**config.mk**
```make
export PLATFORM = ihp-sg13g2
export DESIGN_NAME = chaser_multi
export DESIGN_NICKNAME = d
export VERILOG_FILES = /design/src/rtl/chaser_multi.sv
export SDC_FILE = /design/constraint.sdc
export NUM_CORES = 1
export LEC_CHECK = 0
export ABC_AREA = 1
export BUFFER_PORTS_ARGS = -buffer_cell sg13g2_buf_1
export CORE_AREA = 30 30 132 135
export DETAILED_ROUTE_END_ITERATION = 8
export DIE_AREA = 0 0 162 165
export GPL_TIMING_DRIVEN = 0
export SLEW_MARGIN = 30
export SYNTH_ARGS = -nofsm -noshare
export SYNTH_HDL_FRONTEND = slang
export SYNTH_SLANG_ARGS = --single-unit
```
**constraint.sdc**
```tcl
create_clock -name clk -period 5.7 [get_ports clk]
set_clock_uncertainty 0.1 [all_clocks]
set_input_delay 1.14 -clock clk [delete_from_list [all_inputs] [get_ports clk]]
set_output_delay 1.14 -clock clk [all_outputs]
set_load 0.01 [all_outputs]
```
**src/rtl/chaser_multi.sv**
```systemverilog
// Parametrised LED chaser: prescaled step engine with chase, bounce and fill
// patterns, direction control, enable/pause, hold mode and a cycle-wrap pulse.
module chaser_multi #(
    parameter int NUM_LEDS    = 4,
    parameter int STEP_CYCLES = 1048576,
    parameter int PW          = $clog2(NUM_LEDS)
) (
    input  logic                clk,
    input  logic                rst_n,
    input  logic                en,
    input  logic [1:0]          mode,
    input  logic                dir,
    output logic [NUM_LEDS-1:0] leds,
    output logic [PW-1:0]       pos,
    output logic                wrap
);

    localparam int              CW       = (STEP_CYCLES > 1) ? $clog2(STEP_CYCLES) : 1;
    localparam logic [CW-1:0]   CNT_LAST = CW'(STEP_CYCLES - 1);
    localparam logic [PW-1:0]   POS_LAST = PW'(NUM_LEDS - 1);

    typedef enum logic [1:0] {
        MODE_CHASE  = 2'b00,
        MODE_BOUNCE = 2'b01,
        MODE_FILL   = 2'b10,
        MODE_HOLD   = 2'b11
    } mode_e;

    typedef enum logic {
        BDIR_UP   = 1'b0,
        BDIR_DOWN = 1'b1
    } bdir_e;

    logic [CW-1:0]       cnt_q,  cnt_d;
    logic [PW-1:0]       pos_q,  pos_d;
    bdir_e               bdir_q, bdir_d;
    logic [NUM_LEDS-1:0] leds_q, leds_d;
    logic                wrap_q, wrap_d;
    logic                tick_s;
    mode_e               mode_s;

    // LED image for a position: one-hot for chase/bounce, a bar for fill
    function automatic logic [NUM_LEDS-1:0] led_pattern(input mode_e m, input logic d,
                                                        input logic [PW-1:0] p);
        logic [NUM_LEDS-1:0] v;
        v = '0;
        for (int i = 0; i < NUM_LEDS; i++) begin
            case (m)
                MODE_FILL: v[i] = d ? (i >= int'(p)) : (i <= int'(p));
                default:   v[i] = (i == int'(p));
            endcase
        end
        return v;
    endfunction

    function automatic logic [PW-1:0] pos_inc(input logic [PW-1:0] p);
        return (p == POS_LAST) ? '0 : p + PW'(1);
    endfunction

    function automatic logic [PW-1:0] pos_dec(input logic [PW-1:0] p);
        return (p == '0) ? POS_LAST : p - PW'(1);
    endfunction

    assign tick_s = en && (cnt_q == CNT_LAST);
    assign mode_s = mode_e'(mode);

    // Prescaler advance and pattern step decode
    always_comb begin
        cnt_d  = cnt_q;
        pos_d  = pos_q;
        bdir_d = bdir_q;
        leds_d = leds_q;
        wrap_d = 1'b0;
        if (tick_s) begin
            cnt_d = '0;
            case (mode_s)
                MODE_CHASE, MODE_FILL: begin
                    if (dir) begin
                        pos_d  = pos_dec(pos_q);
                        wrap_d = (pos_q == '0);
                    end else begin
                        pos_d  = pos_inc(pos_q);
                        wrap_d = (pos_q == POS_LAST);
                    end
                    leds_d = led_pattern(mode_s, dir, pos_d);
                end
                MODE_BOUNCE: begin
                    // Turnaround steps away from the end immediately, so each end is held one step
                    if (bdir_q == BDIR_UP) begin
                        if (pos_q == POS_LAST) begin
                            pos_d  = pos_q - PW'(1);
                            bdir_d = BDIR_DOWN;
                        end else begin
                            pos_d  = pos_q + PW'(1);
                        end
                    end else begin
                        if (pos_q == '0) begin
                            pos_d  = PW'(1);
                            bdir_d = BDIR_UP;
                            wrap_d = 1'b1;
                        end else begin
                            pos_d  = pos_q - PW'(1);
                        end
                    end
                    leds_d = led_pattern(mode_s, dir, pos_d);
                end
                MODE_HOLD: begin
                    pos_d  = pos_q;
                end
                default: begin
                    pos_d  = pos_q;
                end
            endcase
        end else if (en) begin
            cnt_d = cnt_q + CW'(1);
        end else begin
            cnt_d = cnt_q;
        end
    end

    // State registers; en=0 simply holds everything because the decode holds
    always_ff @(posedge clk or negedge rst_n) begin
        if (!rst_n) begin
            cnt_q  <= '0;
            pos_q  <= '0;
            bdir_q <= BDIR_UP;
            leds_q <= NUM_LEDS'(1);
            wrap_q <= 1'b0;
        end else begin
            cnt_q  <= cnt_d;
            pos_q  <= pos_d;
            bdir_q <= bdir_d;
            leds_q <= leds_d;
            wrap_q <= wrap_d;
        end
    end

    assign leds = leds_q;
    assign pos  = pos_q;
    assign wrap = wrap_q;

endmodule

```
---- Word level (Yosys, flattened, before mapping) ----
Cells that the tools add are included.
Widths: inputs -> output; s select.
storage, ports and cells
  register bits ........................... 28
  latch bits .............................. 0
  memory bits (writable) .................. 0
  bits in read-only memories .............. 0
  input port bits ......................... 6
  output and inout port bits .............. 7
  logic and storage cells ................. 81
  memories kept ........................... 0
cells by class
  $add $sub $neg .......................... 3
  multipliers ............................. 0
  divide/modulo/power cells ............... 0
  order comparisons ....................... 12
  eq/ne operators ......................... 11
  shift operators ......................... 0
  multiplexer cells ....................... 38
  bitwise gates (word level) .............. 1
  reduce and logical (&&, ||, !) cells .... 11
operators with widths
  operator               count
  $mux 20                2
  $mux 1                 23
  $add 20x1->20 const B  1
  $eq 20x20->1 const B   1
  $mux 2                 10
  $eq 2x2->1 const A     4
  $ge 1x2->1 const A     4
  $le 2x2->1 const A     4
  $logic_not 2->1        4
  $pmux 4 s2             1
  $eq 2x2->1 const B     3
  $reduce_and 2->1       3
  $eq 1x2->1 const A     2
  $ge 2x2->1 const A     2
  $le 1x2->1 const A     2
  $pmux 2 s2             1
  $reduce_bool 2->1      2
  $add 2x1->2 const B    1
  $eq 2x1->1 const B     1
  $pmux 1 s2             1
  $reduce_or 2->1        1
  $sub 2x1->2 const B    1
  $logic_and 1x1->1      1
  $not 1->1              1

---- Depth between registers and ports, before layout ----
Gate-level depths: netlist (run 1).
  word-level depth ........................ 9
  gate-level depth with buffers ........... 12
  gate-level depth less buffers ........... 12

---- Worst setup path after synthesis (run 1) ----
Ideal clock, no wire load.
  path type ............................... input-to-reg
  from .................................... input port en
  to ...................................... register pos_q[0] (netlist: pos[0])
  arrival time ............................ 2.730 ns
  data required time ...................... 5.475 ns
  setup slack ............................. 2.745 ns
  cell stages on the path ................. 10
  path through ............................ nand2_2 nor3_2 nand4_1 nor3_2 nand4_1 nor3_2 nand4_1 nor3_2 nand3_1 xnor2_1
on the way
  word-level cells in the longest chain between the ends .. 2
ends and longest elaborated chain
  item                        line  RTL
  start, declared             10    input logic en,
  $logic_and 1x1->1           64    assign tick_s = en && (cnt_q == CNT_LAST);
  $reduce_and 2->1 (no line)  --
  end signal, assigned        131   pos_q <= pos_d;
  end, declared               35    logic [PW-1:0] pos_q, pos_d;
Every way passes these cells.
A chain may end at the register's enable or synchronous reset.

---- Worst setup path in the final report (run 1) ----
Same ends and word-level chain as after synthesis.

==> out/results.md, run 1 <==
• FILL cells: 718
• required time reported for the critical path endpoint: 5.68 ns
• headroom to the max-slew limit: 0.8903
• number of global-route vias before repair: 1041
• final setup violation count: 0
• overall overflow remaining after global route: 0
• overall die width: 162 um
• Gates resized, CTS repair: 0
• number of gates on the worst path with buffers counted: 11
• antenna violations before repair: 0
• Setup Fix Bufs, Post-CTS: 0
• critical path's largest stage delay: 0.31 ns
• reg2reg end: pos[0]
• final period utilization: 0.5660
• cell area power density: 155.5 nW/um2
• count of buffers from port buffering: 12
• Critical Path, Cell by Cell: buf_1, nand2_2, nor3_2, nand4_1, nor3_2, nand4_1, nor3_2, nand4_1, nor3_2, nand3_1, xnor2_1
• number of well taps: 0
• total track usage: 0.02008
• startpoint of the worst-slack reg-to-reg timing path: cnt_q[0]
• RePlAce Congestion: 0.4688
• Slowest cell on crit path: sg13g2_nand3_1
• Clock Tree Root: sg13g2_buf_4
• clock buffers created by TritonCTS: 5
• kind of start point of the critical path: input port
• post-synthesis instance area: 2518 um2
• number of pins exceeding their max-slew limit in the final report: 0
• most frequent cells in the layout: 28 x sg13g2_dfrbpq_1, 23 x sg13g2_inv_1, 19 x sg13g2_nand2_1
• ratio of routed vias to standard cells: 5.868
• Setup Crit Path Kind: in -> reg
• post-synthesis xor/xnor area fraction: 0.09222
• max cap viols: 0
• shortest clock period the worst path allows after layout: 3.226 ns
• Final Hold Violating Endpoints: 0
• row count: 27
• nets: 182
• layout overhead on the synthesized area: 7.493%
• top-level port count: 13
• area fraction in compound gates after synthesis: 0.06771
• Clk pwr share: 0.170
• status: complete, no violations
• Static Leakage: 485.9 nW
• post-synthesis simple-gate area fraction: 0.2457
• residual DRC count: 0
• CTS tree: done
• routed via count: 1021
• Die Footprint: 26730 um2
• setup total negative slack: 0 ns
• clock-pin transition on the worst setup and hold timing paths: 0.05 ns
• sort of element at the end of the critical path: flip-flop
• diode count: 0
• count of H-tree levels built during CTS: 2
• Die Y: 165 um
• crit path launch: en
• initial core utilization: 0.2425
• dominant cell type by count on the critical path: sg13g2_nor3_2
• Core ar.: 10390 um2
• Hold-fix buffers, CTS: 0
• leading cell type in the layout, fill and taps excluded: sg13g2_dfrbpq_1
• unrepaired setup endpoints after global routing: false
• part of the power in combinational logic: 0.092
• R2R depth: 10
• Post-Route WL: 3693 um
• share of cells above drive strength 1: 0.05747
• first-pass iteration count of the detailed router: 2
• Syn. warnings: 1
• portion of netlist area occupied by mux cells: 0
• post-route core utilization: 0.2607
• register-to-register setup slack: 3.31 ns
• crit-path leading delay family: simple AND/OR/NAND/NOR gates
• pin count of the biggest net entering global routing: 9
• clock latency on the worst-skew pair: 0.20 ns
• clock sinks: 28
• share of synthesized area occupied by flip-flops and latches: 0.5447
• data arrival time of the worst path: 3.20 ns
• number of distinct library cell variants in the gate-level netlist after synthesis: 19
• cells after synthesis: 153
• Sw Pwr: 0.07235 mW
• Worst IR Drop VDD: 0.001329 V
• highest clock rate: 310.0 MHz
• internal power summed over all cells: 0.3482 mW
• path type of the worst min-delay path: reg -> reg
• pin slew with the least headroom to its limit: 0.2751 ns
• Max clock buf depth: 2
• main combinational cell family by area after synthesis: simple AND/OR/NAND/NOR gates
• mean routed wirelength per cell: 21.22 um
• net count after synthesis: 159
• total power consumption of the routed design: 0.4210 mW
• smallest hold slack: 0.1809 ns
• first-pass GRT wire length: 6019 um
• remaining antenna violation count after routing: 0
• number of design-rule violations left by the first detailed-router iteration: 38
• switching share of power: 0.1718
• Buf+Inv Stages, Crit Path: 1
• sequential share of power: 0.738
• critical-path maximum fanout: 8
• sum of net half-perimeters after detailed placement: 2959 um
• mean instance size in the synthesized netlist: 16.46 um2
• pins over their fanout limit: 0
• CP endpoint: pos[0]
• synthesized flop and latch total: 28
[power groups by stage]
| stage | clock network (mW) | registers (mW) | logic [mW] |
|---|---|---|---|
| final | 0.0716 | 0.311 | 0.0386 |
| after global routing | 0.0805 | 0.312 | 0.0446 |
| after detailed placement | 0 | 0.315 | 0.0392 |
| after global placement | 0 | 0.314 | 0.0374 |
| after CTS | 0.0739 | 0.311 | 0.0396 |
| after floorplan | 0 | 0.312 | 0.0297 |
[through the flow]
stage	setup WS [ns]	instances	area [um2]
after floorplan	2.745	153	2518
after global routing	2.193	174	2707
after detailed placement	2.217	169	2635
after global placement	2.286	165	2605
final	2.474	174	2707
after CTS	2.430	174	2707
[state kept, by name, summed over array words and instances (netlist names)]
register and count:
wrap 1, leds 4, cnt_q 20, bdir_q 1, pos 2
[worst min path at each step]
stage                          from         to  depth (start not counted)
final                     cnt_q[11]  cnt_q[11]                          1
after global routing      cnt_q[19]  cnt_q[19]                          2
after CTS                 cnt_q[11]  cnt_q[11]                          1
after detailed placement  cnt_q[11]  cnt_q[11]                          1
after global placement    cnt_q[19]  cnt_q[19]                          2
after floorplan           cnt_q[11]  cnt_q[11]                          1
[synthesized netlist by cell type]
library cell / instances / area [um2]
sg13g2_nor3_2: 4 / 65.32
sg13g2_nor3_1: 7 / 63.50
sg13g2_nor2b_1: 6 / 54.43
sg13g2_a21oi_1: 6 / 54.43
sg13g2_and2_1: 1 / 9.072
sg13g2_dfrbpq_1: 28 / 1372
sg13g2_nor4_1: 1 / 10.89
sg13g2_xor2_1: 3 / 43.55
sg13g2_nand2_2: 1 / 10.89
sg13g2_inv_1: 23 / 125.2
sg13g2_xnor2_1: 13 / 188.7
sg13g2_a22oi_1: 1 / 10.85
sg13g2_a21o_1: 1 / 12.70
sg13g2_nand3_1: 9 / 81.65
sg13g2_nor2_1: 12 / 87.09
sg13g2_nand4_1: 9 / 97.98
sg13g2_a221oi_1: 2 / 29.03
sg13g2_nand2_1: 19 / 137.9
sg13g2_o21ai_1: 7 / 63.50
[kinds of logic after synthesis]
group,count (synthesis)
compound gates,17
simple gates,69
xor+xnor,16
flops,28
buf+inv,23
[final cells by class]
class	count	area [um2]	area share
clock buffers	5	72.58	0.02681
inverters	23	125.2	0.04625
multi-input cells	102	1022	0.3773
flip-flops and latches	28	1372	0.5067
repair buffers	16	116.1	0.04290
[layer usage]
layer / track usage / wire (um) / part of all wire / vias to the layer above
Metal3: 0.02706 / 1374 / 0.37 / 8
Metal4: 0 / 21 / 0.0057 / 0
Metal5: 0 / 0 / 0 / -
Metal1: - / - / - / 572
Metal2: 0.05694 / 2297 / 0.62 / 441
Power figures use the tool's default switching activity.
==> inputs of run 2 (changes only) <==
- ABC_AREA: 1 -> 0
- CORE_AREA: 30 30 132 135 -> 30 30 133 136
- DIE_AREA: 0 0 162 165 -> 0 0 163 166
- clock period: 5.7 -> 2.7 ns (I/O delays scaled with it)
==> run 2 against run 1 <==
Via count rose by 7.0%. Final cell count fell by 1.1%. Combinational power is 46% higher. Utilization is 0.69 points higher. Highest routed layer unchanged. Routed wire length increased by 12%. First-iteration DRC count increased by 7.9%.
==> out/results.md, run 2 <==
• number of pins exceeding their max-slew limit in the final report: 0, unchanged
• first-pass GRT wire length: 6645 um, +10%
• Hold-fix buffers, CTS: 0, unchanged
• FILL cells: 724, +0.84%
• share of cells above drive strength 1: 0.04651, -0.01096
• clock sinks: 28, unchanged
• flip-flop count of the largest register, all copies and words added: 20, unchanged
• Slowest cell on crit path: sg13g2_nand4_1
• count leader, synth: sg13g2_dfrbpq_1
• antenna violations before repair: 0, unchanged
• row count: 27, unchanged
• Gates resized, CTS repair: 0, unchanged
• sort of element at the end of the critical path: flip-flop
• library cell occupying the most area in the post-synthesis netlist: sg13g2_dfrbpq_1
• Syn. warnings: 1, unchanged
• switching share of power: 0.1593, -0.01254
• top-level port count: 13, unchanged
• pins over their fanout limit: 0, unchanged
• Core ar.: 10480 um2, +0.94%
• routed via count: 1092, +7.0%
• internal power summed over all cells: 0.7161 mW, +110%
• critical path's largest stage delay: 0.31 ns, about the same
• nets: 180, -1.1%
• most frequent cells in the layout: 28 x sg13g2_dfrbpq_1, 23 x sg13g2_buf_1, 15 x sg13g2_nand2_1, 15 x sg13g2_xnor2_1, 11 x sg13g2_nand3_1
• Max clock buf depth: 2, unchanged
• Hold Path Sink: cnt_q[13]
• critical-path maximum fanout: 8, unchanged
• mean routed wirelength per cell: 24.02 um, +13%
• layout overhead on the synthesized area: 8.415%
• count of buffers from port buffering: 11, -1
• Clock Tree Root: sg13g2_buf_4
• number of design-rule violations left by the first detailed-router iteration: 41, +7.9%
• Setup Crit Path Kind: in -> reg
• sequential share of power: 0.758, +0.020
• data arrival time of the worst path: 1.85 ns, -1.35 ns
• part of the power in combinational logic: 0.066, -0.026
• smallest hold slack: 0.1860 ns, +0.005156 ns
• Setup Fix Bufs, Post-CTS: 0, unchanged
• final period utilization: 0.7042
• startpoint of the worst-slack reg-to-reg timing path: cnt_q[2]
• diode count: 0, unchanged
• final setup violation count: 0, unchanged
• max cap viols: 0, unchanged
• CTS tree: done
• net count after synthesis: 153, -3.8%
• initial core utilization: 0.2468, +0.004310
• cell area power density: 303.9 nW/um2, +95%
• pin slew with the least headroom to its limit: 0.3108 ns, +0.03573 ns
• area fraction of the dominant cell type after synthesis: 0.5302, -0.01451
• highest clock rate: 525.9 MHz
• Post-Route WL: 4132 um, +12%
• mean instance size in the synthesized netlist: 17.60 um2, +6.9%
• Cells on Worst Hold Path: 1, unchanged
• synthesized flop and latch total: 28, unchanged
• Static Leakage: 487.7 nW, +0.37%
• clock-pin transition on the worst setup and hold timing paths: 0.05 ns, about the same
• number of global-route vias before repair: 1131, +8.6%
• overall overflow remaining after global route: 0, unchanged
• leading cell type in the layout, fill and taps excluded: sg13g2_dfrbpq_1
• RePlAce Congestion: 0.4695, +0.15%
• Hold Crit Start: cnt_q[13]
• Clk pwr share: 0.176, +0.006
• headroom to the max-slew limit: 0.8760, -0.01425
• unrepaired setup endpoints after global routing: false
• count of H-tree levels built during CTS: 2, unchanged
• clock latency on the worst-skew pair: 0.19 ns, about the same
• Worst IR Drop VDD: 0.001920 V, +44%
• residual DRC count: 0, unchanged
• Reg with most FFs: cnt_q
• status: complete, no violations
• number of instances in the placed design: 167, -1.2%
• number of well taps: 0, unchanged
• pin count of the biggest net entering global routing: 9, unchanged
• share of synthesized area occupied by flip-flops and latches: 0.5302, -0.01451
• post-route core utilization: 0.2676, +0.006910
• Critical Path, Cell by Cell: buf_1, nand4_1, nor3_2, nand3_1, buf_4, buf_1, or2_1, a221oi_1
• first-pass iteration count of the detailed router: 4, +2
• reg2reg end: pos[1]
• Die Y: 166 um, +0.61%
• shortest clock period the worst path allows after layout: 1.901 ns
• leading post-synthesis cells by cell area: sg13g2_dfrbpq_1 53%, sg13g2_xnor2_1 8.4%, sg13g2_nand2_1 4.2%, sg13g2_nand3_1 3.9%, sg13g2_xor2_1 3.4%
• most frequent cells after synthesis: 28 x sg13g2_dfrbpq_1, 15 x sg13g2_nand2_1, 15 x sg13g2_xnor2_1, 11 x sg13g2_nand3_1, 9 x sg13g2_o21ai_1
• clock buffers created by TritonCTS: 5, unchanged
• most used flip-flop cell after synthesis: sg13g2_dfrbpq_1
• overall die width: 163 um, +0.62%
• R2R depth: 7, -3
• Sw Pwr: 0.1358 mW, +88%
• ratio of routed vias to standard cells: 6.349, +8.2%
• sum of net half-perimeters after detailed placement: 3252 um, +9.9%
• cells after synthesis: 147, -3.9%
• required time reported for the critical path endpoint: 2.65 ns, -3.03 ns
• post-synthesis instance area: 2587 um2, +2.7%
• path type of the worst min-delay path: reg -> reg
• remaining antenna violation count after routing: 0, unchanged
• kind of start point of the critical path: input port
• Die Footprint: 27060 um2, +1.2%
• number of distinct library cell variants in the gate-level netlist after synthesis: 27, +8
• setup total negative slack: 0 ns, unchanged
• Final Hold Violating Endpoints: 0, unchanged
• final non-filler cell total: 172, -1.1%
• register-to-register setup slack: 1.04 ns, -2.27 ns
• total track usage: 0.02091, +0.0008338
• dominant cell type by count on the critical path: sg13g2_buf_1
run 2: cell count changes in the layout (fill, tap and decap cells not counted), sizes merged, moves of 3 or more:
cell / previous run / this run
xor2: 3 / 6
nor2: 12 / 7
nor3: 11 / 6
nand2: 20 / 15
or2: 0 / 3
inv: 23 / 6
a21oi: 6 / 2
buf: 21 / 29
nand2b: 0 / 5
run 2: logic make-up (layout without fill, tap and decap cells):
group	Yosys count	in the layout	share of synthesized area
compound gates	17	17	0.06870
xor+xnor	21	21	0.1178
buf+inv	10	35	0.02665
flops	28	28	0.5302
mux	1	1	0.007013
simple gates	70	70	0.2497
run 2: per-layer routing:
layer,share of wire,routed length (um),vias up,track usage
Metal5,0,0,-,0
Metal4,0.021,85,0,0
Metal3,0.48,2001,21,0.03733
Metal2,0.50,2046,489,0.04707
Metal1,-,-,582,-
run 2: layout make-up:
class / count / area, um2 / area share
Sequential cell: 28 / 1372 / 0.4890
Multi-Input combinational cell: 109 / 1147 / 0.4088
Timing Repair Buffer: 20 / 145.2 / 0.05175
Clock buffer: 5 / 72.58 / 0.02587
Buffer: 4 / 36.29 / 0.01294
Inverter: 6 / 32.66 / 0.01164
run 2: critical path, delay by kind of cell:
kind,cells,cell delay (ns)
buffers and inverters,3,0.34
and+or+nand+nor,4,0.83
AOI/OAI and AO/OA,1,0.13
run 2: worst max-delay path by stage:
| stage | cells past startpoint | from | endpoint |
|---|---|---|---|
| 6_report | 8 | en | pos[1] |
| 3_3_place_gp | 7 | en | pos[1] |
| 4_1_cts | 8 | en | pos[1] |
| 2_1_floorplan | 6 | en | pos[1] |
| 5_1_grt | 8 | en | pos[1] |
| 3_5_place_dp | 8 | en | pos[1] |
run 2: through the flow:
step	instance area [um2]	worst slack (ns)	power, mW
4_1_cts	2805	0.8042	0.8615
3_3_place_gp	2667	0.7609	0.7056
5_1_grt	2805	0.6899	0.8811
6_report	2805	0.7985	0.8523
2_1_floorplan	2587	1.066	0.6877
3_5_place_dp	2732	0.5964	0.7123
run 2: power by group through the flow:
stage | clock, mW | sequential, mW | combinational [mW]
2_1_floorplan | 0 | 0.647 | 0.0408
3_3_place_gp | 0 | 0.653 | 0.0523
3_5_place_dp | 0 | 0.655 | 0.0577
4_1_cts | 0.158 | 0.647 | 0.0571
5_1_grt | 0.168 | 0.650 | 0.0631
6_report | 0.150 | 0.646 | 0.0563
